$ cat config.mk
export PLATFORM = ihp-sg13g2
export DESIGN_NAME = mux4_rr_arbiter_flat
export DESIGN_NICKNAME = d
export VERILOG_FILES = /design/src/rtl/mux4_rr_arbiter_pkg.sv /design/src/rtl/mux4_rr_arbiter_if.sv /design/src/rtl/mux4_sel.sv /design/src/rtl/mux4_rr_arbiter.sv /design/src/flat_wrapper.sv
export SDC_FILE = /design/constraint.sdc
export NUM_CORES = 1
export LEC_CHECK = 0
export ABC_AREA = 1
export BUFFER_PORTS_ARGS = -buffer_cell sg13g2_buf_2
export CAP_MARGIN = 20
export CORE_AREA = 20 20 89 92
export CTS_CLUSTER_SIZE = 4
export DETAILED_ROUTE_END_ITERATION = 10
export DIE_AREA = 0 0 109 112
export PLACE_DENSITY_LB_ADDON = 0.3
export SLEW_MARGIN = 20
export SYNTH_ARGS = -nofsm -noshare
export SYNTH_HDL_FRONTEND = slang
export SYNTH_SLANG_ARGS = --single-unit
$ cat constraint.sdc
create_clock -name clk -period 3.61 [get_ports clk]
set_input_delay 0.722 -clock clk [delete_from_list [all_inputs] [get_ports clk]]
set_output_delay 0.722 -clock clk [all_outputs]
set_load 0.005 [all_outputs]
$ cat src/rtl/mux4_rr_arbiter_pkg.sv
// Shared constants, FSM encoding and round-robin search helper for mux4_rr_arbiter.
package mux4_rr_arbiter_pkg;

    localparam int unsigned NUM_REQ = 4;
    localparam int unsigned SEL_W   = 2;

    typedef enum logic {
        StIdle = 1'b0,
        StHold = 1'b1
    } state_e;

    // First set request in order last+1, last+2, last+3, last; returns last if none set.
    function automatic logic [SEL_W-1:0] rr_next_idx(input logic [NUM_REQ-1:0] req,
                                                     input logic [SEL_W-1:0]   last);
        logic [SEL_W-1:0] idx;
        logic [SEL_W-1:0] res;
        res = last;
        // Walk from lowest to highest priority so the last hit wins.
        for (int k = NUM_REQ; k >= 1; k--) begin
            idx = last + SEL_W'(k);
            if (req[idx]) res = idx;
        end
        return res;
    endfunction

endpackage

$ cat src/rtl/mux4_rr_arbiter_if.sv
// Producer/consumer bundle for mux4_rr_arbiter; slave is the arbiter side.
interface mux4_rr_arbiter_if
    import mux4_rr_arbiter_pkg::*;
#(
    parameter int unsigned WIDTH = 3
);
    logic [NUM_REQ-1:0] req;
    logic [WIDTH-1:0]   x0;
    logic [WIDTH-1:0]   x1;
    logic [WIDTH-1:0]   x2;
    logic [WIDTH-1:0]   x3;
    logic [NUM_REQ-1:0] gnt;
    logic [SEL_W-1:0]   sel;
    logic [WIDTH-1:0]   y;
    logic               out_valid;
    logic               out_ready;

    modport master (
        output req, x0, x1, x2, x3, out_ready,
        input  gnt, sel, y, out_valid
    );

    modport slave (
        input  req, x0, x1, x2, x3, out_ready,
        output gnt, sel, y, out_valid
    );

endinterface

$ cat src/rtl/mux4_sel.sv
// Combinational WIDTH-bit 4:1 selector.
module mux4_sel
    import mux4_rr_arbiter_pkg::*;
#(
    parameter int unsigned WIDTH = 3
) (
    input  logic [SEL_W-1:0] i_sel,
    input  logic [WIDTH-1:0] i_x0,
    input  logic [WIDTH-1:0] i_x1,
    input  logic [WIDTH-1:0] i_x2,
    input  logic [WIDTH-1:0] i_x3,
    output logic [WIDTH-1:0] o_y
);

    always_comb begin
        o_y = i_x0;
        unique case (i_sel)
            2'd0: o_y = i_x0;
            2'd1: o_y = i_x1;
            2'd2: o_y = i_x2;
            2'd3: o_y = i_x3;
            default: o_y = i_x0;
        endcase
    end

endmodule

$ cat src/rtl/mux4_rr_arbiter.sv
// Round-robin arbiter over four producers; captures the winner's word and holds it
// until the sink accepts, re-arbitrating in the accept cycle for back-to-back transfers.
module mux4_rr_arbiter
    import mux4_rr_arbiter_pkg::*;
#(
    parameter int unsigned WIDTH = 3
) (
    input logic                clk,
    input logic                rst_n,
    mux4_rr_arbiter_if.slave   io_bus
);

    state_e             r_state;
    logic [SEL_W-1:0]   r_last;
    logic [SEL_W-1:0]   r_sel;
    logic [NUM_REQ-1:0] r_gnt;
    logic [WIDTH-1:0]   r_y;
    logic               r_valid;

    logic               w_accept;
    logic [SEL_W-1:0]   w_arb_last;
    logic [SEL_W-1:0]   w_idx;
    logic               w_any;
    logic [WIDTH-1:0]   w_mux_y;

    // On accept the served requester must already count as "last" for this arbitration.
    always_comb begin
        w_accept   = (r_state == StHold) && io_bus.out_ready;
        w_arb_last = w_accept ? r_sel : r_last;
        w_idx      = rr_next_idx(io_bus.req, w_arb_last);
        w_any      = |io_bus.req;
    end

    mux4_sel #(
        .WIDTH (WIDTH)
    ) u_mux4_sel (
        .i_sel (w_idx),
        .i_x0  (io_bus.x0),
        .i_x1  (io_bus.x1),
        .i_x2  (io_bus.x2),
        .i_x3  (io_bus.x3),
        .o_y   (w_mux_y)
    );

    always_ff @(posedge clk or negedge rst_n) begin
        if (!rst_n) begin
            r_state <= StIdle;
            r_last  <= 2'b11;
            r_sel   <= '0;
            r_gnt   <= '0;
            r_y     <= '0;
            r_valid <= 1'b0;
        end else begin
            case (r_state)
                StIdle: begin
                    if (w_any) begin
                        r_sel   <= w_idx;
                        r_gnt   <= NUM_REQ'(1) << w_idx;
                        r_y     <= w_mux_y;
                        r_valid <= 1'b1;
                        r_state <= StHold;
                    end
                end
                StHold: begin
                    if (w_accept) begin
                        r_last <= r_sel;
                        if (w_any) begin
                            r_sel <= w_idx;
                            r_gnt <= NUM_REQ'(1) << w_idx;
                            r_y   <= w_mux_y;
                        end else begin
                            r_gnt   <= '0;
                            r_valid <= 1'b0;
                            r_state <= StIdle;
                        end
                    end
                end
                default: r_state <= StIdle;
            endcase
        end
    end

    assign io_bus.gnt       = r_gnt;
    assign io_bus.sel       = r_sel;
    assign io_bus.y         = r_y;
    assign io_bus.out_valid = r_valid;

endmodule

$ cat src/flat_wrapper.sv
// flat-port wrapper written by rule: the top's interface ports become plain ports
module mux4_rr_arbiter_flat import mux4_rr_arbiter_pkg::*;
#(
    parameter int unsigned WIDTH = 3
)
  (clk, rst_n, io_bus_req, io_bus_x0, io_bus_x1, io_bus_x2, io_bus_x3, io_bus_out_ready, io_bus_gnt, io_bus_sel, io_bus_y, io_bus_out_valid);
  mux4_rr_arbiter_if #(.WIDTH(WIDTH)) io_bus_i ();
  input logic clk;
  input logic rst_n;
  input wire logic [$bits(io_bus_i.req)-1:0] io_bus_req;
  input wire logic [$bits(io_bus_i.x0)-1:0] io_bus_x0;
  input wire logic [$bits(io_bus_i.x1)-1:0] io_bus_x1;
  input wire logic [$bits(io_bus_i.x2)-1:0] io_bus_x2;
  input wire logic [$bits(io_bus_i.x3)-1:0] io_bus_x3;
  input wire logic [$bits(io_bus_i.out_ready)-1:0] io_bus_out_ready;
  output wire logic [$bits(io_bus_i.gnt)-1:0] io_bus_gnt;
  output wire logic [$bits(io_bus_i.sel)-1:0] io_bus_sel;
  output wire logic [$bits(io_bus_i.y)-1:0] io_bus_y;
  output wire logic [$bits(io_bus_i.out_valid)-1:0] io_bus_out_valid;
  assign io_bus_i.req = io_bus_req;
  assign io_bus_i.x0 = io_bus_x0;
  assign io_bus_i.x1 = io_bus_x1;
  assign io_bus_i.x2 = io_bus_x2;
  assign io_bus_i.x3 = io_bus_x3;
  assign io_bus_i.out_ready = io_bus_out_ready;
  assign io_bus_gnt = io_bus_i.gnt;
  assign io_bus_sel = io_bus_i.sel;
  assign io_bus_y = io_bus_i.y;
  assign io_bus_out_valid = io_bus_i.out_valid;
  mux4_rr_arbiter #(.WIDTH(WIDTH)) u_core (.clk(clk), .rst_n(rst_n), .io_bus(io_bus_i));
endmodule
==> results of run 1 <==
-- metal layers --
layer | part of all wire (%) | GRT usage (%) | vias to the layer above
Metal2 | 57 | 11.3 | 379
Metal1 | - | - | 473
Metal4 | 0.51 | 0 | 0
Metal3 | 43 | 5.87 | 7
Metal5 | 0 | 0 | -
-- kinds of logic after synthesis --
family          after synthesis
simple gates                 85
flops                        13
compound gates               12
buf+inv                      11
xor+xnor                      1
-- Yosys cell counts --
cell	count
nand2_1	22
dfrbpq_1	13
a21o_1	1
nor2b_1	4
nand2_2	11
a21oi_2	1
o21ai_1	5
nor2_1	12
nor3_1	1
inv_4	1
xnor2_1	1
inv_1	9
nand2b_2	2
nor2_2	3
nand3b_1	1
nor2b_2	5
nor4_1	1
nand3_1	18
nand2b_1	5
a21oi_1	5
buf_2	1
-- metrics by stage --
| step | cells | power [uW] | instance area, um^2 | worst slack, ns |
|---|---|---|---|---|
| finish | 156 | 636 | 1910 | 1.61 |
| floorplan | 122 | 501 | 1610 | 1.83 |
| CTS | 156 | 641 | 1910 | 1.61 |
| global route | 156 | 686 | 1910 | 1.47 |
| detailed placement | 152 | 595 | 1870 | 1.42 |
| global placement | 152 | 586 | 1870 | 1.50 |
-- where the power goes --
group / internal, uW / total (uW) / switching (uW)
combinational: 130 / 302 / 173
sequential: 266 / 286 / 19.8
clock: 17.6 / 47.8 / 30.1
-- registers in the layout, indices dropped and copies added (netlist names) --
signal and flops:
u_core.r_last 2, u_core.io_bus.gnt 4, u_core.io_bus.sel 2, u_core.io_bus.out_valid 1, u_core.r_state 1, u_core.io_bus.y 3
-- critical path: stages --
cell      delay, ns
buf_2          0.10
nand2_2        0.10
nand2b_1       0.06
nand2_1        0.12
xnor2_1        0.16
nand2_2        0.09
nand2_2        0.04
nand2b_2       0.05
a21oi_2        0.14
inv_4          0.05
buf_1          0.13
nor2_2         0.10
a21oi_1        0.07
nor2b_1        0.08
nor2b_1        0.04
-- worst max path at each step --
stage	end	from	slack, ns	cells after the start
2_1_floorplan	u_core.io_bus.y[0]	io_bus_out_ready	1.83	15
3_3_place_gp	u_core.io_bus.y[0]	io_bus_out_ready	1.50	15
3_5_place_dp	u_core.io_bus.y[0]	io_bus_out_ready	1.42	16
4_1_cts	u_core.io_bus.y[1]	io_bus_out_ready	1.61	15
5_1_grt	u_core.io_bus.y[1]	io_bus_out_ready	1.47	15
6_report	u_core.io_bus.y[1]	io_bus_out_ready	1.61	15
-- placed cells by master, fill, tap and decap left out, drive strengths merged --
master  count
inv        11
o21ai       5
nand2b      7
a21o        1
nand3      18
nor3        1
dfrbpq     13
xnor2       1
a21oi       6
nand2      33
nor4        1
nand3b      1
nor2b       9
buf        34
nor2       15
-- cell type report --
type / count / area [um^2] / share of cell area [%]
clock buffer: 3 / 27.2 / 1.43
sequential: 13 / 637 / 33.4
multi-input combinational: 98 / 902 / 47.3
inverter: 10 / 59.9 / 3.14
clock inverter: 1 / 5.44 / 0.285
timing repair buffer: 31 / 276 / 14.5
==> flow_summary.json, run 1 <==
{
  "status": "completed",
  "slew_viol_final": 0,
  "drt-pass1-iter-count": 4,
  "routed_wirelength_um": 3310,
  "p_leak_uw": 0.179,
  "synth-xor-area-share_pct": 0.903,
  "fin_skew_ns": 0.00514,
  "worstHoldPathCells": 2,
  "required_ns": 3.67,
  "r2r_setup_slack_ns": 1.95,
  "path_max_fanout": 7,
  "timing.hold.worst_endpoint": "u_core.io_bus.gnt[0]",
  "synth-simple-area-share_pct": 47.9,
  "synth_comb_area_leader": "simple AND/OR/NAND/NOR gates",
  "clkTransAtPathRegs_ns": 0.07,
  "wl_per_cell_um": 21.2,
  "ir_worst_vdd_mv": 3.47,
  "holdCritPathClass": "flip-flop to flip-flop",
  "dp_hpwl_um": 2780,
  "grt.overflow.total": 0,
  "wl_metal3_um": 1410,
  "insertion_delay_ns": 0.18,
  "h-tree-depth": 1,
  "holdBufCountCts": 0,
  "clockRootBuffer": "buf_2",
  "n_fill_cell": 318,
  "num_antenna_cells": 0,
  "synthTopCellsByArea": "dfrbpq_1 40%, nand3_1 10%, nand2_1 9.9%, nand2_2 7.4%, nor2_1 5.4%",
  "dr_total_vias": 859,
  "drv_fanout": 0,
  "numPortBuffers": 28,
  "synth.avg_cell_area_um2": 13.2,
  "worst_r2r_path_depth": 14,
  "muxShareOfSynthArea_pct": 0,
  "grt_setup_unrepaired": "false",
  "fin_nets": 176,
  "finalSetupViolations": 0,
  "wl_metal2_um": 1880,
  "taps": 0,
  "p_per_area_nw_per_um2": 334,
  "die_x_um": 109,
  "reg2reg_from": "u_core.r_state",
  "cts_buffers": 3,
  "cts_tree": "done",
  "fmaxAchievable_ghz": 0.499,
  "finish.utilization_pct": 40.8,
  "start_kind": "input pin",
  "end_kind": "flip-flop",
  "hold_viol": 0,
  "synth_cells": 122,
  "antenna_found_initial": 0,
  "yosysSeqAreaShare_pct": 39.6,
  "fin_hold_ws_ns": 0.303,
  "syn2layout_area_growth_pct": 18.6,
  "drc": 0,
  "cts_resized": 0,
  "wl_metal4_um": 17,
  "first_iter_violations": 39,
  "cts_buffer_depth": 2,
  "worstMarginPinSlew_ns": 0.377,
  "critPathKind": "input pin to flip-flop",
  "yosys_warnings": 1,
  "gp_congestion": 0.512,
  "synth_nets": 141,
  "ant_nets": 0,
  "grt_pass1_vias": 887,
  "syn_area_um2": 1610,
  "std_cell_rows": 18,
  "cp_data_arrival_time_ns": 2.06,
  "yosysTopAreaCellShare_pct": 39.6,
  "drt-vias-per-instance": 5.51,
  "design.portCount": 29,
  "start_util_pct": 34.4,
  "dieArea_um2": 12200,
  "postCtsSetupBuffers": 0,
  "grt_first_pass_wirelength_um": 5490,
  "r2r_end": "u_core.io_bus.y[1]",
  "yosysTopAreaCell": "dfrbpq_1",
  "die_height_um": 112,
  "worstHoldStart": "u_core.io_bus.gnt[0]",
  "core_region_area_um2": 4670,
  "finalCritPeriodShare_pct": 55.5,
  "synth_compound_gate_area_share_pct": 7.34,
  "drive_above_1_share_pct": 34.6,
  "grt_usage_pct": 4.09,
  "relSlewSlack_pct": 84.9,
  "cts_sinks": 13,
  "grt_max_degree": 9,
  "synth-seq-cells": 13,
  "period_needed_ns": 2.00,
  "maxCapViolCount": 0,
  "ys_types": 21,
  "fin_setup_tns_ns": 0
}
Note: power is estimated with default switching activity, not from simulation.
==> inputs of run 2 (changes only) <==
==> constraint.sdc (replaced) <==
create_clock -name clk -period 1.7 [get_ports clk]
set_input_delay 0.34 -clock clk [delete_from_list [all_inputs] [get_ports clk]]
set_output_delay 0.34 -clock clk [all_outputs]
set_load 0.005 [all_outputs]
==> run 2 against run 1 <==
Total power rose by 110%. Via count increased by 5.2%. Sequential share of layout area shrank 0.31 points. Wire length up 7.9%. Non-clock buffer count grew 3.
==> flow_summary.json, run 2 (synthesis gave the netlist of run 1 again) <==
{
  "status": "completed",
  "gp_congestion": 0.522,
  "std_cell_rows": 18,
  "relSlewSlack_pct": 88.6,
  "path_max_fanout": 7,
  "cp_data_arrival_time_ns": 1.58,
  "ant_nets": 0,
  "grt_setup_unrepaired": "false",
  "grt.overflow.total": 0,
  "die_height_um": 112,
  "fin_skew_ns": 0.00163,
  "p_clk_share_pct": 7.5,
  "insertion_delay_ns": 0.18,
  "ir_worst_vdd_mv": 5.12,
  "wl_metal4_um": 60,
  "holdBufCountCts": 0,
  "dr_total_vias": 904,
  "wl_metal2_um": 2070,
  "grt_max_degree": 9,
  "fin_hold_ws_ns": 0.301,
  "syn2layout_area_growth_pct": 20.1,
  "period_needed_ns": 1.51,
  "clkTransAtPathRegs_ns": 0.07,
  "grt_first_pass_wirelength_um": 5700,
  "switching_power_uw": 482,
  "fmaxAchievable_ghz": 0.662,
  "drt-pass1-iter-count": 4,
  "numPortBuffers": 28,
  "cts_buffer_depth": 2,
  "drc": 0,
  "start_util_pct": 34.4,
  "p_per_area_nw_per_um2": 709,
  "h-tree-depth": 1,
  "final_common_cell": "buf_2",
  "grt_usage_pct": 4.27,
  "dieArea_um2": 12200,
  "taps": 0,
  "holdCritPathClass": "flip-flop to flip-flop",
  "combPwrFrac_pct": 48.1,
  "die_x_um": 109,
  "finalSetupViolations": 0,
  "drv_fanout": 0,
  "post-route-cell-area_um2": 1930,
  "power.share.sequential_pct": 44.5,
  "dp_hpwl_um": 2960,
  "wl_per_cell_um": 22.4,
  "drive_above_1_share_pct": 34.6,
  "hold_viol": 0,
  "first_iter_violations": 32,
  "swShare_pct": 35.2,
  "core_region_area_um2": 4670,
  "antenna_found_initial": 0,
  "largest_reg_flops": 4,
  "p_leak_uw": 0.179,
  "end_kind": "flip-flop",
  "start_kind": "input pin",
  "maxCapViolCount": 0,
  "finalCritPeriodShare_pct": 88.8,
  "cts_buffers": 3,
  "critPathKind": "input pin to flip-flop",
  "cts_sinks": 13,
  "drt-vias-per-instance": 5.69,
  "required_ns": 1.77,
  "worstMarginPinSlew_ns": 0.285,
  "cts_tree": "done",
  "fin_nets": 179,
  "place_area_um2": 1890,
  "final_cell_mix": "31 x buf_2, 22 x nand2_1, 18 x nand3_1",
  "wl_metal3_um": 1440,
  "clockRootBuffer": "buf_2",
  "design.portCount": 29,
  "p_int_uw": 886,
  "grt_pass1_vias": 891,
  "num_antenna_cells": 0,
  "slew_viol_final": 0,
  "routed_wirelength_um": 3570
}
==> run 2: cell count changes in the layout (fill, tap and decap cells not counted) <==
cell,previous run,this run
dfrbpq_1,13,12
dfrbpq_2,0,1
buf_1,3,6
==> run 2: final timing paths <==
path	cells past startpoint	start	slack, ns	end
min in group asynchronous	1	rst_n	0.38	u_core.io_bus.gnt[1]
worst min register to register	2	u_core.io_bus.gnt[0]	0.30	u_core.io_bus.gnt[0]
max in group asynchronous	2	rst_n	1.01	u_core.io_bus.y[1]
worst max-delay path	16	io_bus_out_ready	0.19	u_core.io_bus.y[0]
worst min-delay path	2	u_core.io_bus.gnt[0]	0.30	u_core.io_bus.gnt[0]
worst max register to register	14	u_core.io_bus.sel[0]	0.19	u_core.io_bus.y[0]
==> run 2: critical path, stage by stage <==
cell      delay (ns)
buf_2           0.09
nand2_2         0.10
nand2b_2        0.07
nand2_2         0.11
xnor2_1         0.16
nand2_2         0.09
nand2_1         0.06
nand2_2         0.07
nand2_2         0.04
nand2_1         0.06
nand2_2         0.09
nand2_2         0.07
nor2b_2         0.05
nor2_1          0.04
nor2b_2         0.10
nor2b_2         0.04
==> run 2: power by group through the flow <==
stage               Sequential [uW]  Clock [uW]  Combinational [uW]
detailed placement              618           0                 661
finish                          608         102                 658
global route                    618         117                 739
global placement                617           0                 637
floorplan                       610           0                 455
CTS                             610         107                 663
==> run 2: timing repair <==
item | 4_1_cts | 5_1_grt
setup buffers | 0 | 1
endpoints found under the setup margin | 0 | 3
gates resized for setup | 0 | 1
==> run 2: cell type report <==
cell class	instances	area (um^2)
fill	306	2740
inverter	10	59.9
clock buffer	3	27.2
clock inverter	1	5.44
sequential	13	639
multi-input combinational	98	902
timing repair buffer	34	298
==> run 2: per-stage QoR <==
step | utilization [%] | total power, uW | setup slack [ns] | instances | setup TNS, ns
detailed placement | 40.4 | 1280 | -0.0106 | 154 | -0.0106
CTS | 41.1 | 1380 | 0.131 | 158 | 0
floorplan | - | 1060 | 0.301 | 122 | 0
global placement | 40.4 | 1250 | 0.0525 | 154 | 0
global route | 41.3 | 1470 | 0.0484 | 159 | 0
finish | 41.3 | 1370 | 0.190 | 159 | 0
==> run 2: layer usage <==
metal	vias to the layer above	GRT usage [%]	part of all wire [%]
Metal4	0	0.163	1.7
Metal5	-	0	0
Metal1	478	-	-
Metal3	16	5.78	40
Metal2	410	12.1	58
==> inputs of run 3 (changes only) <==
--- a/config.mk
+++ b/config.mk
@@ -8,10 +8,10 @@
 export ABC_AREA = 1
 export BUFFER_PORTS_ARGS = -buffer_cell sg13g2_buf_2
 export CAP_MARGIN = 20
-export CORE_AREA = 20 20 89 92
+export CORE_AREA = 20 20 85 88
 export CTS_CLUSTER_SIZE = 4
 export DETAILED_ROUTE_END_ITERATION = 10
-export DIE_AREA = 0 0 109 112
+export DIE_AREA = 0 0 105 108
 export PLACE_DENSITY_LB_ADDON = 0.3
 export SLEW_MARGIN = 20
 export SYNTH_ARGS = -nofsm -noshare
==> run 3 against run 2 <==
Largest cell class unchanged. Final area is 0.38% lower. Worst hold slack gained 0.014 ns. Largest power group unchanged. Critical path type unchanged. Sequential power barely moved. Highest routed layer unchanged.
==> flow_summary.json, run 3 (synthesis gave the netlist of run 1 again) <==
{
  "ant_nets": 0,
  "crit_buf_inv": 1,
  "n_fill_cell": 280,
  "clockRootBuffer": "buf_2",
  "fin_nets": 178,
  "fin_setup_tns_ns": 0,
  "holdBufCountCts": 0,
  "fin_skew_ns": 0.00638,
  "slowest_delay_ns": 0.16,
  "drt-vias-per-instance": 5.28,
  "slew_viol_final": 0,
  "first_iter_violations": 42,
  "dr_total_vias": 835,
  "fin_cells": 158,
  "cts_tree": "done",
  "final_cell_mix": "31 x buf_2, 22 x nand2_1, 18 x nand3_1",
  "dp_hpwl_um": 2780,
  "ir_worst_vdd_mv": 5.67,
  "drt-pass1-iter-count": 4,
  "path_delay_family": "simple AND/OR/NAND/NOR gates",
  "syn2layout_area_growth_pct": 19.6,
  "status": "completed",
  "hold_viol": 0,
  "p_leak_uw": 0.147,
  "postCtsSetupBuffers": 0,
  "final_common_cell": "buf_2",
  "finalSetupViolations": 0,
  "fmaxAchievable_ghz": 0.670,
  "core_region_area_um2": 4160,
  "clkTransAtPathRegs_ns": 0.08,
  "relSlewSlack_pct": 91.2,
  "required_ns": 1.76,
  "p_int_uw": 885,
  "switching_power_uw": 464,
  "cp_slowest_cell": "xnor2_1",
  "start_util_pct": 38.6,
  "critPathLaunch": "io_bus_out_ready",
  "fin_hold_ws_ns": 0.315,
  "die_x_um": 105,
  "swShare_pct": 34.4,
  "placed_cells": 154,
  "p_clk_share_pct": 7.2,
  "largest_reg_flops": 4,
  "path_max_fanout": 7,
  "combPwrFrac_pct": 47.7,
  "grt_usage_pct": 4.11,
  "insertion_delay_ns": 0.17,
  "power.share.sequential_pct": 45.2,
  "finalCritPeriodShare_pct": 87.8,
  "worstHoldStart": "u_core.io_bus.out_valid",
  "cts_buffers": 3,
  "cp_data_arrival_time_ns": 1.55,
  "grt_first_pass_wirelength_um": 5320,
  "path_cells": "buf_2 > nand2_2 > nand2b_1 > nand2_1 > xnor2_1 > nand2_2 > nand2_1 > nand2_2 > nand2_2 > nand2_1 > nand2_2 > nand2_2 > nor2b_2 > nor2_1 > nor2b_2 > nor2b_2",
  "die_height_um": 108,
  "grt_max_degree": 9,
  "drc": 0,
  "period_needed_ns": 1.49,
  "design.portCount": 29,
  "worstMarginPinSlew_ns": 0.220,
  "grt_setup_unrepaired": "false",
  "holdCritPathClass": "flip-flop to flip-flop",
  "power_uw": 1350,
  "numPortBuffers": 28,
  "std_cell_rows": 17,
  "maxCapViolCount": 0,
  "grt.overflow.total": 0,
  "gp_congestion": 0.496,
  "routed_wirelength_um": 3220,
  "grt_pass1_vias": 870,
  "cts_resized": 0,
  "reg2reg_from": "u_core.io_bus.sel[0]",
  "critPathKind": "input pin to flip-flop",
  "start_kind": "input pin",
  "antenna_found_initial": 0,
  "h-tree-depth": 1,
  "drv_fanout": 0,
  "drive_above_1_share_pct": 34.8,
  "cts_sinks": 13,
  "place_area_um2": 1890,
  "p_per_area_nw_per_um2": 701,
  "wl_per_cell_um": 20.4,
  "end_kind": "flip-flop",
  "path_common_cell": "nand2_2",
  "cts_buffer_depth": 2,
  "dieArea_um2": 11300,
  "num_antenna_cells": 0,
  "taps": 0,
  "post-route-cell-area_um2": 1920
}
run 3: cell types whose count changed in the layout (fill, tap and decap cells not counted), sizes merged:
cell,before,now
buf,37,36
run 3: per-stage QoR:
step / util [%] / setup WS (ns)
after floorplan: - / 0.301
after global placement: 45.4 / 0.0250
after detailed placement: 45.4 / 0.0170
after CTS: 46.1 / 0.188
after global routing: 46.2 / 0.0639
final: 46.2 / 0.208
run 3: final cells by class:
class                           instances  area, um^2  share of cell area [%]
Multi-Input combinational cell         98         902                    46.9
Sequential cell                        13         639                    33.2
Timing Repair Buffer                   33         290                    15.1
Inverter                               10        59.9                    3.11
Clock buffer                            3        27.2                    1.42
Clock inverter                          1        5.44                   0.283
run 3: path summary, 6_finish.rpt:
kind | to | slack (ns) | cells past startpoint
worst max-delay path | u_core.io_bus.y[0] | 0.21 | 16
worst min-delay path | u_core.io_bus.out_valid | 0.31 | 2
worst max register to register | u_core.io_bus.y[0] | 0.24 | 14
worst min register to register | u_core.io_bus.out_valid | 0.31 | 2
max in group asynchronous | u_core.io_bus.sel[1] | 1.02 | 2
min in group asynchronous | u_core.io_bus.y[1] | 0.38 | 1
run 3: worst register-to-register path: cells and delay by family (launching register included):
kind             cells  stage delay, ns
and+or+nand+nor     14            1.13
DFF                  1            0.24
run 3: metal layers:
layer	track usage [%]	routed length, um	up-vias
Metal3	5.15	1220	12
Metal4	0	36	0
Metal1	-	-	473
Metal2	12.1	1960	350
Metal5	0	0	-
run 3: power groups by stage:
stage | Clock [uW] | Combinational, uW | Sequential, uW
global route | 111 | 719 | 622
detailed placement | 0 | 652 | 617
global placement | 0 | 637 | 616
finish | 96.6 | 643 | 609
CTS | 100 | 652 | 612
floorplan | 0 | 455 | 610
